### src/rtl/decode_pkg.sv
// Shared definitions for the RV32I decode stage.
// Holds the opcode constants, the ALU op codes, the control-word bit indices
// and the decoded-instruction payload struct.
package decode_pkg;

    localparam int unsigned XLEN_MAX = 64;
    localparam int unsigned CTRL_W   = 15;

    // Major opcodes (instr[6:0])
    localparam logic [6:0] OPC_LUI    = 7'b0110111;
    localparam logic [6:0] OPC_AUIPC  = 7'b0010111;
    localparam logic [6:0] OPC_JAL    = 7'b1101111;
    localparam logic [6:0] OPC_JALR   = 7'b1100111;
    localparam logic [6:0] OPC_BRANCH = 7'b1100011;
    localparam logic [6:0] OPC_LOAD   = 7'b0000011;
    localparam logic [6:0] OPC_STORE  = 7'b0100011;
    localparam logic [6:0] OPC_OP_IMM = 7'b0010011;
    localparam logic [6:0] OPC_OP     = 7'b0110011;

    // ALU op codes: low three bits mirror funct3, bit 3 is the alternate form
    localparam logic [3:0] ALU_ADD  = 4'd0;
    localparam logic [3:0] ALU_SUB  = 4'd8;
    localparam logic [3:0] ALU_SLL  = 4'd1;
    localparam logic [3:0] ALU_SLT  = 4'd2;
    localparam logic [3:0] ALU_SLTU = 4'd3;
    localparam logic [3:0] ALU_XOR  = 4'd4;
    localparam logic [3:0] ALU_SRL  = 4'd5;
    localparam logic [3:0] ALU_SRA  = 4'd13;
    localparam logic [3:0] ALU_OR   = 4'd6;
    localparam logic [3:0] ALU_AND  = 4'd7;

    // Control-word bit indices (ALU op occupies [3:0])
    localparam int unsigned CB_ALUSRC   = 4;
    localparam int unsigned CB_REGWRITE = 5;
    localparam int unsigned CB_MEMTOREG = 6;
    localparam int unsigned CB_MEMWRITE = 7;
    localparam int unsigned CB_MEMREAD  = 8;
    localparam int unsigned CB_BRANCH   = 9;
    localparam int unsigned CB_JALR     = 10;
    localparam int unsigned CB_JAL      = 11;
    localparam int unsigned CB_BNE      = 12;
    localparam int unsigned CB_LUI      = 13;
    localparam int unsigned CB_AUIPC    = 14;

    // Decoded instruction; imm is held at the widest XLEN and truncated by users
    typedef struct packed {
        logic [CTRL_W-1:0]   ctrl;
        logic [XLEN_MAX-1:0] imm;
        logic [4:0]          rs1;
        logic [4:0]          rs2;
        logic [4:0]          rd;
        logic [2:0]          funct3;
        logic                illegal;
    } dec_instr_t;

    // ALU op from funct3; instr[30] picks sra over srl, and sub over add for OP
    function automatic logic [3:0] alu_op(input logic [2:0] f3, input logic b30,
                                          input logic is_op);
        logic alt;
        alt = b30 && ((f3 == 3'd5) || (is_op && (f3 == 3'd0)));
        return {alt, f3};
    endfunction

endpackage

### src/rtl/decode_ibuf.sv
// Instruction FIFO for the decode stage.
// Ports: clk, rst_n, flush (empties the FIFO at the next edge), push/wdata,
// pop/rdata (rdata is the current head), count (occupancy), full, empty.
module decode_ibuf #(
    parameter int unsigned WIDTH = 64,
    parameter int unsigned DEPTH = 4
) (
    input  logic                       clk,
    input  logic                       rst_n,
    input  logic                       flush,
    input  logic                       push,
    input  logic [WIDTH-1:0]           wdata,
    input  logic                       pop,
    output logic [WIDTH-1:0]           rdata,
    output logic [$clog2(DEPTH):0]     count,
    output logic                       full,
    output logic                       empty
);

    localparam int unsigned PTR_W = $clog2(DEPTH);
    localparam int unsigned CNT_W = PTR_W + 1;

    logic [WIDTH-1:0] mem [DEPTH];
    logic [PTR_W-1:0] wr_ptr;
    logic [PTR_W-1:0] rd_ptr;
    logic [CNT_W-1:0] count_q;
    logic             do_push;
    logic             do_pop;

    assign full    = (count_q == CNT_W'(DEPTH));
    assign empty   = (count_q == '0);
    assign do_push = push && !full;
    assign do_pop  = pop && !empty;
    assign rdata   = mem[rd_ptr];
    assign count   = count_q;

    // Storage, pointers (wrap naturally at the power-of-two depth) and occupancy
    always_ff @(posedge clk or negedge rst_n) begin
        if (!rst_n) begin
            wr_ptr  <= '0;
            rd_ptr  <= '0;
            count_q <= '0;
            for (int unsigned i = 0; i < DEPTH; i++) begin
                mem[i] <= '0;
            end
        end else if (flush) begin
            wr_ptr  <= '0;
            rd_ptr  <= '0;
            count_q <= '0;
        end else begin
            if (do_push) begin
                mem[wr_ptr] <= wdata;
                wr_ptr      <= wr_ptr + PTR_W'(1);
            end
            if (do_pop) begin
                rd_ptr <= rd_ptr + PTR_W'(1);
            end
            case ({do_push, do_pop})
                2'b10:   count_q <= count_q + CNT_W'(1);
                2'b01:   count_q <= count_q - CNT_W'(1);
                default: count_q <= count_q;
            endcase
        end
    end

endmodule

### src/rtl/decode_stage.sv
// RV32I decode stage: buffers fetched instr/PC pairs, decodes the FIFO head
// into a control word and sign-extended immediate, and presents it in a
// registered valid/ready output slot with a one-bubble load-use interlock.
// Ports: clk, rst_n; fetch side in_valid/in_ready/in_instr/in_pc; flush;
// execute side out_valid/out_ready and the decoded fields out_pc, out_ctrl,
// out_imm, out_rs1, out_rs2, out_rd, out_funct3, out_illegal; ibuf_count.
module decode_stage
    import decode_pkg::*;
#(
    parameter int unsigned XLEN       = 32,
    parameter int unsigned IBUF_DEPTH = 4
) (
    input  logic                          clk,
    input  logic                          rst_n,
    input  logic                          in_valid,
    output logic                          in_ready,
    input  logic [31:0]                   in_instr,
    input  logic [XLEN-1:0]               in_pc,
    input  logic                          flush,
    output logic                          out_valid,
    input  logic                          out_ready,
    output logic [XLEN-1:0]               out_pc,
    output logic [CTRL_W-1:0]             out_ctrl,
    output logic [XLEN-1:0]               out_imm,
    output logic [4:0]                    out_rs1,
    output logic [4:0]                    out_rs2,
    output logic [4:0]                    out_rd,
    output logic [2:0]                    out_funct3,
    output logic                          out_illegal,
    output logic [$clog2(IBUF_DEPTH):0]   ibuf_count
);

    localparam int unsigned ENTRY_W = 32 + XLEN;

    logic [ENTRY_W-1:0] head;
    logic [31:0]        head_instr;
    logic [XLEN-1:0]    head_pc;
    logic               ibuf_full;
    logic               ibuf_empty;
    logic               push;
    logic               pop;
    logic               advance;
    logic               hazard;
    logic               hazard_pending;
    logic [4:0]         load_rd;

    dec_instr_t         dec;
    logic               uses_rs1;
    logic               uses_rs2;
    logic               is_load;

    assign in_ready   = !ibuf_full;
    assign push       = in_valid && in_ready && !flush;
    assign advance    = !out_valid || out_ready;
    assign head_instr = head[31:0];
    assign head_pc    = head[ENTRY_W-1:32];

    decode_ibuf #(
        .WIDTH (ENTRY_W),
        .DEPTH (IBUF_DEPTH)
    ) u_ibuf (
        .clk   (clk),
        .rst_n (rst_n),
        .flush (flush),
        .push  (push),
        .wdata ({in_pc, in_instr}),
        .pop   (pop),
        .rdata (head),
        .count (ibuf_count),
        .full  (ibuf_full),
        .empty (ibuf_empty)
    );

    // Combinational decode of the FIFO head
    always_comb begin
        logic [6:0]          opc;
        logic [XLEN_MAX-1:0] imm_i;
        logic [XLEN_MAX-1:0] imm_s;
        logic [XLEN_MAX-1:0] imm_b;
        logic [XLEN_MAX-1:0] imm_j;
        logic [XLEN_MAX-1:0] imm_u;

        dec      = '0;
        uses_rs1 = 1'b1;
        uses_rs2 = 1'b0;
        is_load  = 1'b0;

        opc   = head_instr[6:0];
        imm_i = {{52{head_instr[31]}}, head_instr[31:20]};
        imm_s = {{52{head_instr[31]}}, head_instr[31:25], head_instr[11:7]};
        imm_b = {{52{head_instr[31]}}, head_instr[7], head_instr[30:25],
                 head_instr[11:8], 1'b0};
        imm_j = {{44{head_instr[31]}}, head_instr[19:12], head_instr[20],
                 head_instr[30:21], 1'b0};
        imm_u = {{32{head_instr[31]}}, head_instr[31:12], 12'b0};

        dec.rs1    = head_instr[19:15];
        dec.rs2    = head_instr[24:20];
        dec.rd     = head_instr[11:7];
        dec.funct3 = head_instr[14:12];

        case (opc)
            OPC_JAL: begin
                dec.ctrl[CB_JAL]      = 1'b1;
                dec.ctrl[CB_REGWRITE] = 1'b1;
                dec.imm               = imm_j;
                uses_rs1              = 1'b0;
            end
            OPC_BRANCH: begin
                dec.ctrl[CB_BRANCH] = 1'b1;
                dec.ctrl[CB_BNE]    = head_instr[12];
                dec.ctrl[3:0]       = ALU_SUB;
                dec.imm             = imm_b;
                uses_rs2            = 1'b1;
            end
            OPC_STORE: begin
                dec.ctrl[CB_MEMWRITE] = 1'b1;
                dec.ctrl[CB_ALUSRC]   = 1'b1;
                dec.ctrl[3:0]         = ALU_ADD;
                dec.imm               = imm_s;
                uses_rs2              = 1'b1;
            end
            OPC_LOAD: begin
                dec.ctrl[CB_MEMREAD]  = 1'b1;
                dec.ctrl[CB_MEMTOREG] = 1'b1;
                dec.ctrl[CB_REGWRITE] = 1'b1;
                dec.ctrl[CB_ALUSRC]   = 1'b1;
                dec.ctrl[3:0]         = ALU_ADD;
                dec.imm               = imm_i;
                is_load               = 1'b1;
            end
            OPC_JALR: begin
                dec.ctrl[CB_JALR]     = 1'b1;
                dec.ctrl[CB_REGWRITE] = 1'b1;
                dec.ctrl[CB_ALUSRC]   = 1'b1;
                dec.ctrl[3:0]         = ALU_ADD;
                dec.imm               = imm_i;
            end
            OPC_OP_IMM: begin
                dec.ctrl[CB_REGWRITE] = 1'b1;
                dec.ctrl[CB_ALUSRC]   = 1'b1;
                dec.ctrl[3:0]         = alu_op(head_instr[14:12], head_instr[30], 1'b0);
                // Shifts take the zero-extended shamt instead of the I-immediate
                if (head_instr[13:12] == 2'b01) begin
                    dec.imm = XLEN_MAX'(head_instr[24:20]);
                end else begin
                    dec.imm = imm_i;
                end
            end
            OPC_OP: begin
                dec.ctrl[CB_REGWRITE] = 1'b1;
                dec.ctrl[3:0]         = alu_op(head_instr[14:12], head_instr[30], 1'b1);
                uses_rs2              = 1'b1;
            end
            OPC_LUI, OPC_AUIPC: begin
                dec.ctrl[CB_LUI]      = (opc == OPC_LUI);
                dec.ctrl[CB_AUIPC]    = (opc == OPC_AUIPC);
                dec.ctrl[CB_REGWRITE] = 1'b1;
                dec.ctrl[CB_ALUSRC]   = 1'b1;
                dec.imm               = imm_u;
                uses_rs1              = 1'b0;
            end
            default: begin
                dec.illegal = 1'b1;
            end
        endcase

        if (dec.rd == 5'd0) begin
            dec.ctrl[CB_REGWRITE] = 1'b0;
        end
    end

    // Immediate bits above XLEN are discarded when XLEN is narrower than the struct
    if (XLEN < XLEN_MAX) begin : g_imm_hi
        logic unused_imm_hi;
        assign unused_imm_hi = ^dec.imm[XLEN_MAX-1:XLEN];
    end

    // Load-use: a pending load's rd matches a register the head actually reads
    assign hazard = hazard_pending && !ibuf_empty &&
                    ((uses_rs1 && (dec.rs1 == load_rd)) ||
                     (uses_rs2 && (dec.rs2 == load_rd)));

    assign pop = advance && !ibuf_empty && !hazard && !flush;

    // Output slot and interlock state
    always_ff @(posedge clk or negedge rst_n) begin
        if (!rst_n) begin
            out_valid      <= 1'b0;
            out_pc         <= '0;
            out_ctrl       <= '0;
            out_imm        <= '0;
            out_rs1        <= '0;
            out_rs2        <= '0;
            out_rd         <= '0;
            out_funct3     <= '0;
            out_illegal    <= 1'b0;
            hazard_pending <= 1'b0;
            load_rd        <= '0;
        end else if (flush) begin
            out_valid      <= 1'b0;
            hazard_pending <= 1'b0;
        end else if (advance) begin
            if (ibuf_empty) begin
                out_valid <= 1'b0;
            end else if (hazard) begin
                out_valid      <= 1'b0;
                hazard_pending <= 1'b0;
            end else begin
                out_valid      <= 1'b1;
                out_pc         <= head_pc;
                out_ctrl       <= dec.ctrl;
                out_imm        <= dec.imm[XLEN-1:0];
                out_rs1        <= dec.rs1;
                out_rs2        <= dec.rs2;
                out_rd         <= dec.rd;
                out_funct3     <= dec.funct3;
                out_illegal    <= dec.illegal;
                hazard_pending <= is_load && (dec.rd != 5'd0);
                if (is_load) begin
                    load_rd <= dec.rd;
                end
            end
        end
    end

endmodule

### config.mk
export PLATFORM = asap7
export DESIGN_NAME = decode_stage
export DESIGN_NICKNAME = d
export VERILOG_FILES = /design/src/rtl/decode_pkg.sv /design/src/rtl/decode_ibuf.sv /design/src/rtl/decode_stage.sv
export SDC_FILE = /design/constraint.sdc
export NUM_CORES = 1
export LEC_CHECK = 0
export BUFFER_PORTS_ARGS = -buffer_cell BUFx4_ASAP7_75t_R
export CORE_MARGIN = 1.5
export CORE_UTILIZATION = 55
export CORNER = TC
export DETAILED_ROUTE_END_ITERATION = 16
export PLACE_DENSITY = 0.78
export SKIP_CTS_REPAIR_TIMING = 1
export SYNTH_ARGS = -nofsm -noshare
export SYNTH_HDL_FRONTEND = slang
export SYNTH_SLANG_ARGS = --single-unit
### constraint.sdc
# times in ps, capacitances in fF
create_clock -name clk -period 605 [get_ports clk]
set_clock_uncertainty 5 [all_clocks]
set_input_delay 60.5 -clock clk [delete_from_list [all_inputs] [get_ports clk]]
set_output_delay 60.5 -clock clk [all_outputs]
set_load 2 [all_outputs]
Word level (Yosys, flattened, before mapping)
Index checks and enable logic that the tools add are counted.
- $add $sub $neg: 4
- $lt $le $gt $ge: 3
- equality and inequality tests: 17
- muxes and demuxes: 36
- bitwise operators: 5
- reductions and logical operators: 42
- operator list (cell ; count):
    bitwise mux 256 bit ; 1
    2-to-1 mux 64 bit ; 3
    case mux 32 bit (6 select lines) ; 1
    binary-select mux 64 bit (select 2 bit) ; 1
    demux 64 bit (select 2 bit) ; 1
    2-to-1 mux 32 bit ; 1
    equality test 7 x 6 -> 1 bit (second input constant) ; 3
    equality test 7 bit (second input constant) ; 3
    2-to-1 mux 1 bit ; 20
    logical AND 1 bit ; 15
    equality test 7 x 5 -> 1 bit (second input constant) ; 2
    case mux 4 bit (3 select lines) ; 1
    equality test 5 bit ; 2
    2-to-1 mux 2 bit ; 5
    OR reduction 9 bit ; 1
    equality test 7 x 2 -> 1 bit (second input constant) ; 1
    OR reduction 7 bit ; 1
    equality test 3 bit (second input constant) ; 2
    >= comparator 3 bit (second input constant) ; 2
    zero test 3 bit ; 2
    inverter 2 -> 3 bit ; 2
    case mux 3 bit (2 select lines) ; 1
    nonzero test 2 bit ; 3
    OR reduction 3 bit ; 2
    19 further kinds ; 31
- register bits after elaboration: 368
- input bits: 69
- output and inout port bits: 103
- word-level logic and storage cells: 125

Depth between registers and ports, before layout
Gate-level depths: netlist of run 1.
- depth in word-level cells: 17
- mapped depth: 14
- mapped depth without buffers: 10

Cells and area by module
From an unflattened synthesis of run 1, not the netlist that was laid out.
- cells, all modules: 2075
- area, all modules: 293.612 µm²
- by module, submodules not included (module ; instances ; cells each ; area each (µm²) ; seq. area each (µm²)):
    decode_ibuf ; 1 ; 1463 ; 204.878 ; 99.698
    decode_stage ; 1 ; 612 ; 88.734 ; 39.424

Worst setup path before layout of run 1
Ideal clock, no wire load.
- path type: register to register
- start point: reg u_ibuf.rd_ptr[0]
- end point: reg out_illegal
- setup time: 26.9 ps
- data arrival time: 404.5 ps
- data required time: 573.1 ps
- setup slack: 168.5 ps
- stages on the path, launching flop included: 13
- path buffers: 3
- clock period less this slack: 436.5 ps
- cell sequence: DFFASRHQNx1 BUFx6f OR3x1 OA211x2 NOR2x1 AND4x1 NAND2x1 AO32x1 AO21x1 BUFx4f BUFx3 OR4x1 OAI21x1
- longest elaborated chain between the ends: 12
- elaborated cells between the ends (all ways): 27
- those cells by class: eq/ne: 11; mux: 6; bitwise: 2; reduce/logical: 8
- ends and longest elaborated chain (item ; line ; text):
    start, declared ; decode_ibuf.sv:25 ; logic [PTR_W-1:0] rd_ptr;
    start signal, assigned ; decode_ibuf.sv:56 ; rd_ptr <= rd_ptr + PTR_W'(1);
    inverter 2 -> 3 bit (implied by the code) (*) ; decode_ibuf.sv:34 ; assign rdata = mem[rd_ptr];
    binary-select mux 64 bit (select 2 bit) (*) ; decode_ibuf.sv:34 ;
    2-to-1 mux 64 bit (implied by the code) (*) (2 in series) ; decode_ibuf.sv:34 ;
    equality test 7 x 6 -> 1 bit, or another cell as far along ; decode_stage.sv:102 ; case (opc)
    OR reduction 3 bit (no line) ; - ;
    2-to-1 mux 1 bit ; decode_stage.sv:102 ;
    logical AND 1 bit, on equally long branches ; decode_stage.sv:181, decode_stage.sv:182 ;
    logical OR 1 bit ; decode_stage.sv:181 ; ((uses_rs1 && (dec.rs1 == load_rd)) ||
    logical AND 1 bit ; decode_stage.sv:180 ; assign hazard = hazard_pending && !ibuf_empty &&
    inverter 1 bit (no line) ; - ;
    AND reduction 4 bit (no line) ; - ;
    end signal, assigned ; decode_stage.sv:218 ; out_illegal <= dec.illegal;
    end, declared ; decode_stage.sv:29 ; output logic out_illegal,
Mark *: on every way between the ends. The rest lies on a longest branch, timed or not. The select of a mux whose other input is x is not followed.
A chain may end at the register's enable or synchronous reset.

Final worst setup path of run 1
- start point: reg u_ibuf.rd_ptr[0]
- end point: reg out_imm[14]
- longest elaborated chain between the ends: 12
- elaborated cells between the ends (all ways): 30
- those cells by class: eq/ne: 12; mux: 7; bitwise: 2; reduce/logical: 9
- ends and longest elaborated chain (item ; line ; text):
    inverter 2 -> 3 bit (implied by the code) (*) ; decode_ibuf.sv:34 ;
    binary-select mux 64 bit (select 2 bit) (*) ; decode_ibuf.sv:34 ;
    2-to-1 mux 64 bit (implied by the code) (*) (2 in series) ; decode_ibuf.sv:34 ;
    equality test 7 x 6 -> 1 bit, or another cell as far along ; decode_stage.sv:102 ;
    OR reduction 3 bit (no line) ; - ;
    2-to-1 mux 1 bit ; decode_stage.sv:102 ;
    logical AND 1 bit, on equally long branches ; decode_stage.sv:181, decode_stage.sv:182 ;
    logical OR 1 bit ; decode_stage.sv:181 ;
    logical AND 1 bit ; decode_stage.sv:180 ;
    inverter 1 bit (no line) ; - ;
    AND reduction 4 bit (no line) ; - ;
    end signal, assigned ; decode_stage.sv:213 ; out_imm <= dec.imm[XLEN-1:0];
    end, declared ; decode_stage.sv:24 ; output logic [XLEN-1:0] out_imm,
Marks and branches as above.

==> results of run 1 <==
## path summary, 6_finish.rpt
path,depth (start not counted),start,to,slack [ps]
min in group asynchronous,4,rst_n,out_imm[3]$_DFFE_PN0P_,16
max,12,u_ibuf.rd_ptr[0]$_DFFE_PN0P_,out_imm[14]$_DFFE_PN0P_,52
max in group asynchronous,6,rst_n,out_pc[8]$_DFFE_PN0P_,403
min,3,in_instr[14],u_ibuf.mem[206]$_DFFE_PN0P_,10
min reg2reg,1,out_imm[26]$_DFFE_PN0P_,out_imm[26]$_DFFE_PN0P_,52
max reg2reg,12,u_ibuf.rd_ptr[0]$_DFFE_PN0P_,out_imm[14]$_DFFE_PN0P_,52
## routing by layer
metal	vias to the layer above	global-route usage [%]	part of all wire (%)
M1	6582	-	-
M2	9878	24.7	35
M3	1189	21.6	50
M4	121	2.26	11
M5	0	2.20	3.0
M6	0	0	0
M7	-	0	0
## cell type report
type                            instances  area (um^2)
Multi-Input combinational cell       1100          105
Clock inverter                          7        0.860
Tap cell                              160         4.67
Fill cell                            2429          161
Sequential cell                       367          139
Tie cell                              367         16.1
Timing Repair Buffer                  273         27.6
Inverter                              213         9.36
Clock buffer                           29         7.38
## synth_stat cells (4+ instances only)
library cell | count | area share, %
AO21x1 | 300 | 10
BUFx2 | 101 | 2.8
OR3x1 | 51 | 1.7
NOR2x1 | 271 | 9.0
OR2x2 | 33 | 1.1
AND3x1 | 24 | 0.80
AO221x1 | 5 | 0.28
AND4x1 | 4 | 0.16
BUFx3 | 12 | 0.40
OA211x2 | 103 | 4.6
NAND2x1 | 131 | 4.4
DFFASRHQNx1 | 367 | 53
BUFx4f | 4 | 0.18
BUFx6f | 7 | 0.39
OA21x2 | 71 | 2.8
OR4x1 | 5 | 0.19
OAI21x1 | 19 | 0.84
OAI22x1 | 7 | 0.39
AOI21x1 | 9 | 0.40
AOI22x1 | 11 | 0.61
XOR2x2 | 10 | 0.61
INVx1 | 212 | 3.5
AND2x2 | 29 | 0.96
## through the flow
stage	setup WS, ps	std cells	cell area [um^2]	power [W]	utilization [%]
floorplan	169	2171	279	0.00240	-
global placement	77.6	2406	295	0.00268	62.7
detailed placement	72.6	2406	295	0.00270	62.7
CTS	68.1	2442	304	0.00321	64.4
global route	43.3	2516	310	0.00332	65.7
finish	51.7	2516	310	0.00321	65.7
## cell families after synthesis
family                    count (synthesis)  share of synthesized area [%]
DFF                                     367                           52.9
other                                     1                         0.0166
buffers and inverters                   337                           7.32
and+or+nand+nor                         555                           18.7
AOI/OAI and AO/OA                       533                           20.3
xor gates and xnor gates                 12                          0.732
## state kept, by name, indices dropped and copies added, names as in the netlist, 2 cells and up
register and flops:
out_funct3 3, out_ctrl 14, u_ibuf.mem 256, u_ibuf.wr_ptr 2, u_ibuf.count 3, out_imm 32
out_rs2 5, out_rd 5, out_rs1 5, out_pc 32, u_ibuf.rd_ptr 2, load_rd 5
## power by group through the flow
stage	sequential, W	combinational (W)	clock (W)
after floorplan	0.00129	0.00112	0
after global placement	0.00131	0.00137	0
after detailed placement	0.00131	0.00139	0
after CTS	0.00130	0.00139	0.000514
after global routing	0.00131	0.00148	0.000533
final	0.00130	0.00141	0.000510
## critical path, cell delays in order, from the launching register on
cell	delay (ps)
DFFASRHQNx1	70
BUFx10	39
BUFx6f	38
NAND2x1	12
OA211x2	36
AO21x1	33
XOR2x2	39
AND5x1	41
AO32x1	34
AO21x2	30
BUFx6f	52
NOR3x2	44
OR3x1	37
==> reports/qor.yml, run 1 <==
status:
  status: "finished, final reports clean"
synth:
  seq_area_frac_synth_pct: 52.9
  yosys_warnings: 1
  synth_area_um2: 263
  ys_types: 35
  ys_seq_elements: 367
  synthFlopType: "DFFASRHQNx1"
  async_flop_share_pct: 100
  syn-instance-count: 1805
  avgSynthCellArea_um2: 0.146
pwr:
  pwr_density_cell_nw_per_um2: 10400
  peakVddDrop_v: 0.00682
  seqPwrFrac_pct: 40.4
  p_sw_w: 0.00112
  power_frac_clock_pct: 15.9
  switching_share_pct: 34.9
  leakagePower_nw: 209
  internal-power_w: 0.00209
  combinationalPowerShare_pct: 43.8
setup_path:
  cp.required_ps: 682
  cp-end-kind: "flop"
  critPathArrivalTime_ps: 630
  worst-setup-path-type: "flop to flop"
  path_max_fanout: 71
  crit_path_start_kind: "flop"
final_layout:
  area_growth_pct: 17.7
  drive_above_1_share_pct: 23.9
  diodes: 0
  final_cell_mix: "DFFASRHQNx1, TIEHIx1, AO21x1"
  fin_nets: 2412
route:
  vias: 17770
  via_per_inst: 7.06
  antenna_left: 0
  drt-initial-drc-count: 482
  routed_wl_mm: 5.43
  firstDrtPassIters: 4
  drc: 0
  drt-wirelength-per-cell_um: 2.16
  m2Wirelength_mm: 1.91
  wl_m3_mm: 2.74
  wl_m4_um: 618
floorplan:
  placementRows: 80
  core_area_um2: 471
  dieHeight_um: 24.9
  dieWidth_um: 24.9
  start_util_pct: 55.8
  design.die.area_um2: 619
  pin_count: 172
placement:
  portBuffers: 171
  hpwl_mm: 3.53
  gp_congestion: 0.566
sta:
  finalSetupViolCount: 0
  fin_crit_ps: 553
  fin_crit_sh_pct: 91.5
  maxSlewViolCount: 0
  fmaxAchievable_ghz: 1.81
  slew_headroom_pct: 17.1
  tightest_slew_ps: 265
  finalSetupTns_ps: 0
  finalHoldViolCount: 0
  rsz0062_at_grt: "false"
  timing.hold.ws_ps: 9.95
clock_tree:
  cts_root_buf: "BUFx8"
  path_clk_slew_ps: 18
  h-tree-depth: 1
  clock_latency_ps: 92
  clock-sinks: 367
  cts_tree: "built"
  numCtsBuffers: 21
  cts_buffer_depth: 3
global_routing:
  first_global_vias: 16050
  grt_usage_pct: 10.3
  grt_pass1_wl_mm: 8.54
  grt_max_degree: 143
  grt-ovfl-total: 0
hold_path:
  hold_path.class: "primary input to flop"
flow_run:
  max-cap-violations: 0
Power figures use the tool's default switching activity.
==> run 2: changes to the inputs <==
--- a/config.mk
+++ b/config.mk
@@ -13,4 +13,5 @@
 export PLACE_DENSITY = 0.78
 export SKIP_CTS_REPAIR_TIMING = 1
+export SKIP_LAST_GASP = 1
 export SYNTH_ARGS = -nofsm -noshare
 export SYNTH_HDL_FRONTEND = slang
==> constraint.sdc (replaced) <==
# times in ps, capacitances in fF
create_clock -name clk -period 605 [get_ports clk]
set_clock_uncertainty 5 [all_clocks]
set_input_delay 90.75 -clock clk [delete_from_list [all_inputs] [get_ports clk]]
set_output_delay 90.75 -clock clk [all_outputs]
set_load 2 [all_outputs]
==> run 2 against run 1 <==
Compared with the run above:
- sequential power hardly changed
- die area unchanged
- clock power up 3%
- clock-buffer cell count rose by 1
- fmax increased by 4.8%
- combinational power about the same
- setup slack better by 25 ps
- global-route usage hardly changed
- power decreased by 0.13%
- register-to-register slack better by 25 ps
==> reports/qor.yml, run 2 (same netlist as run 1, synthesis figures left out) <==
status:
  status: "finished, final reports clean"
clock_tree:
  clock_latency_ps: 94
  cts_root_buf: "BUFx8"
  h-tree-depth: 1
  clock-sinks: 367
  cts_tree: "built"
  path_clk_slew_ps: 19
  numCtsBuffers: 21
  cts_buffer_depth: 3
final_layout:
  area_growth_pct: 15.4
  fin_nets: 2335
  diodes: 0
  final_util_pct: 64.4
  largest_register_ffs: 256
  largest-register: "u_ibuf.mem"
  top_regs: "u_ibuf.mem: 256 flops, out_imm: 32 flops, out_pc: 32 flops"
  final_cell_mix: "DFFASRHQNx1, TIEHIx1, AO21x1"
  drive_above_1_share_pct: 21.4
sta:
  finalHoldViolCount: 0
  maxSlewViolCount: 0
  slew_headroom_pct: 5.09
  tightest_slew_ps: 304
  fin_crit_ps: 528
  finalSetupViolCount: 0
  rsz0062_at_grt: "false"
  fin_crit_sh_pct: 87.3
  fmaxAchievable_ghz: 1.89
  finalSetupTns_ps: 0
placement:
  gp_congestion: 0.590
  hpwl_mm: 3.50
  portBuffers: 171
floorplan:
  start_util_pct: 55.8
  dieWidth_um: 24.9
  core_area_um2: 471
  placementRows: 80
  dieHeight_um: 24.9
  design.die.area_um2: 619
  pin_count: 172
setup_path:
  crit_top_cell: "AO32x1"
  crit_path_start_kind: "flop"
  worst-setup-path-type: "flop to flop"
  path_cells: "BUFx3, OR3x1, OA211x2, NOR2x1, AND4x1, INVx1, AO32x1, AOI21x1, BUFx6f, XNOR2x2, AO21x1, AO32x1"
  path_max_fanout: 40
  cp-end-kind: "flop"
  slowest_delay_ps: 74
  path_buf_inv: 3
  cp_top_family: "compound AO/OA/AOI/OAI gates"
  slowest_stage: "DFFASRHQNx1"
  critPathArrivalTime_ps: 607
  cp.required_ps: 683
route:
  via_per_inst: 7.17
  antenna_left: 0
  vias: 17502
  firstDrtPassIters: 4
  drc: 0
  routed_wl_mm: 5.36
  drt-wirelength-per-cell_um: 2.20
  drt-initial-drc-count: 579
global_routing:
  grt-ovfl-total: 0
  first_global_vias: 15954
  grt_usage_pct: 10.3
  grt_max_degree: 131
  grt_pass1_wl_mm: 8.51
pwr:
  pwr_density_cell_nw_per_um2: 10600
  peakVddDrop_v: 0.00562
  leakagePower_nw: 202
hold_path:
  hold_path.class: "primary input to flop"
flow_run:
  max-cap-violations: 0
## run 2: layout make-up
cell class,count,area [um^2]
Timing Repair Buffer,196,20.9
Multi-Input combinational cell,1100,105
Clock inverter,7,0.816
Sequential cell,367,139
Inverter,213,9.36
Clock buffer,30,7.89
Fill cell,2325,168
Tap cell,160,4.67
Tie cell,367,16.1
## run 2: path summary, 6_finish.rpt
path,start,endpoint,slack [ps],cells past startpoint
min in group asynchronous,rst_n,out_funct3[1]$_DFFE_PN0P_,13,2
max reg2reg,u_ibuf.rd_ptr[0]$_DFFE_PN0P_,u_ibuf.count[0]$_DFFE_PN0P_,77,12
max in group asynchronous,rst_n,u_ibuf.mem[169]$_DFFE_PN0P_,369,3
min reg2reg,out_imm[26]$_DFFE_PN0P_,out_imm[26]$_DFFE_PN0P_,52,1
max,u_ibuf.rd_ptr[0]$_DFFE_PN0P_,u_ibuf.count[0]$_DFFE_PN0P_,77,12
min,flush,u_ibuf.count[1]$_DFFE_PN0P_,13,2
## run 2: stage by stage
step           cells  worst slack (ps)  hold WS [ps]  cell area [um^2]  power (W)
5_1_grt         2440              61.5          11.9               303    0.00332
3_5_place_dp    2401              86.9          52.9               294    0.00269
3_3_place_gp    2401              91.1          52.4               294    0.00267
6_report        2440              76.9          12.8               303    0.00321
4_1_cts         2438              82.2          2.50               303    0.00321
2_1_floorplan   2171               169          49.8               279    0.00240
## run 2: report_power, final
group / switching [W] / internal (W) / total (W)
registers: 0.000205 / 0.00109 / 0.00130
logic: 0.000660 / 0.000725 / 0.00138
clock network: 0.000249 / 0.000278 / 0.000527
## run 2: per-layer routing
| layer | wire, um | global-route usage (%) |
|---|---|---|
| M7 | 0 | 0 |
| M4 | 627 | 2.38 |
| M2 | 1900 | 24.8 |
| M3 | 2640 | 21.2 |
| M6 | 2 | 0 |
| M5 | 189 | 2.23 |
==> run 3: changes to the inputs <==
- CORE_MARGIN: 1.5 -> 2
- RECOVER_POWER: unset -> 100
==> run 3 against run 2 <==
Compared with the run above:
- the run now ends with max-capacitance violations, max-slew violations unresolved
- die area is 8.2% higher
- final area is 0.39% lower
- combinational power hardly changed
- first-iteration DRC count is 18% lower
- clock power is 2% lower
- register-to-register slack worse by 38 ps
- core utilization is 0.25 points lower
- critical path depth is 1 lower
- critical path type unchanged
==> reports/qor.yml, run 3 (same netlist as run 1, synthesis figures left out) <==
status:
  status: "complete, but fails checks"
  violations: "max-capacitance violations, max-slew violations"
hold_path:
  min_path_cells: 2
  hold_path_end: "u_ibuf.count[1]$_DFFE_PN0P_"
  hold_path.class: "primary input to flop"
  hp-start: "flush"
sta:
  setup_ws_ps: 38.8
  slew_headroom_pct: -100
  fin_crit_ps: 566
  finalSetupViolCount: 0
  maxSlewViolCount: 659
  rsz0062_at_grt: "false"
  finalHoldViolCount: 0
  tightest_slew_ps: 641
  fmaxAchievable_ghz: 1.77
  timing.hold.ws_ps: 12.4
  fin_crit_sh_pct: 93.6
  finalSetupTns_ps: 0
placement:
  gp_congestion: 0.584
  portBuffers: 171
  hpwl_mm: 3.60
  place_ws_ps: 64.4
route:
  firstDrtPassIters: 4
  drt-wirelength-per-cell_um: 2.21
  antenna_left: 0
  drt-initial-drc-count: 476
  via_per_inst: 7.11
  drc: 0
  routed_wl_mm: 5.40
  vias: 17371
pwr:
  peakVddDrop_v: 0.00677
  pwr_density_cell_nw_per_um2: 10600
  leakagePower_nw: 199
  p_total_w: 0.00320
global_routing:
  first_global_vias: 15529
  grt_max_degree: 141
  grt_usage_pct: 9.48
  grtUsagem4_pct: 2.38
  m2_usage_pct: 22.7
  grt_pass1_wl_mm: 8.49
  use_m3_pct: 18.9
  grt-ovfl-total: 0
  grt_busiest_layer: "M2"
final_layout:
  top_regs: "u_ibuf.mem: 256 flops, out_imm: 32 flops, out_pc: 32 flops"
  drive_above_1_share_pct: 21.5
  largest-register: "u_ibuf.mem"
  final_cell_mix: "DFFASRHQNx1, TIEHIx1, AO21x1"
  diodes: 0
  area_growth_pct: 14.9
  final_util_pct: 64.2
  largest_register_ffs: 256
  fin_nets: 2341
setup_path:
  worst-r2r-setup-slack_ps: 39
  r2r_cells: 11
  crit_path_start_kind: "flop"
  worst-setup-path-type: "flop to flop"
  startpoint: "u_ibuf.rd_ptr[0]$_DFFE_PN0P_"
  cp.required_ps: 667
  rr_endpoint: "out_pc[30]$_DFFE_PN0P_"
  path_max_fanout: 33
  reg2reg_from: "u_ibuf.rd_ptr[0]$_DFFE_PN0P_"
  critPathArrivalTime_ps: 629
  cp-end-kind: "flop"
floorplan:
  core_area_um2: 471
  placementRows: 80
  dieHeight_um: 25.9
  start_util_pct: 55.8
  pin_count: 172
  dieWidth_um: 25.9
  design.die.area_um2: 669
flow_run:
  max-cap-violations: 2
clock_tree:
  clock_latency_ps: 92
  cts_tree: "built"
  cts_root_buf: "BUFx8"
  h-tree-depth: 1
  numCtsBuffers: 21
  clock-sinks: 367
  cts_buffer_depth: 3
  path_clk_slew_ps: 19
-- run 3: cell count changes in the layout (fill, tap and decap cells not counted) --
cell          before  now
BUFx8              7    5
INVx6              0    1
INVx3              5    4
BUFx2              2   19
INVx4              2    1
BUFx10             7    5
BUFx24             1    0
INVx11             0    1
CKINVDCx6p67       1    0
BUFx6f            10    3
-- run 3: power breakdown --
| part | switching (W) | internal, W |
|---|---|---|
| clock | 0.000247 | 0.000269 |
| combinational | 0.000660 | 0.000727 |
| sequential | 0.000206 | 0.00109 |
| total | 0.00111 | 0.00209 |
-- run 3: cell type report --
cell class | instances | area [um^2]
multi-input cells | 1100 | 105
inverters | 213 | 9.36
tie cells | 367 | 16.1
fillers | 2406 | 169
flip-flops and latches | 367 | 139
repair buffers | 202 | 20.2
well taps | 160 | 4.67
clock inverters | 6 | 0.612
clock buffers | 29 | 7.61
-- run 3: worst max path at each step --
stage	slack (ps)	to
floorplan	169	out_illegal$_DFFE_PN0P_
global route	24	out_pc[30]$_DFFE_PN0P_
CTS	58	out_imm[14]$_DFFE_PN0P_
finish	39	out_pc[30]$_DFFE_PN0P_
global placement	70	out_imm[14]$_DFFE_PN0P_
detailed placement	64	out_imm[14]$_DFFE_PN0P_
-- run 3: critical path, stage by stage, from the launching register on --
cell and delay [ps]:
DFFASRHQNx1 85, BUFx3 60, NAND2x1 15, OA211x2 38, AO21x1 30, XOR2x2 37, AND5x1 45, AO32x1 34
AO21x2 48, BUFx3 67, OR3x1 32, OA21x2 21
-- run 3: through the flow --
stage                     area [um^2]  cells
after floorplan                   279   2171
after global placement            295   2408
final                             302   2444
after global routing              302   2444
after CTS                         303   2443
after detailed placement          295   2408
-- run 3: layer usage --
layer  vias up  wire, um
M7           -         0
M6           0         0
M5           4       228
M4         138       621
M3        1190      2610
M2        9600      1930
M1        6439         -
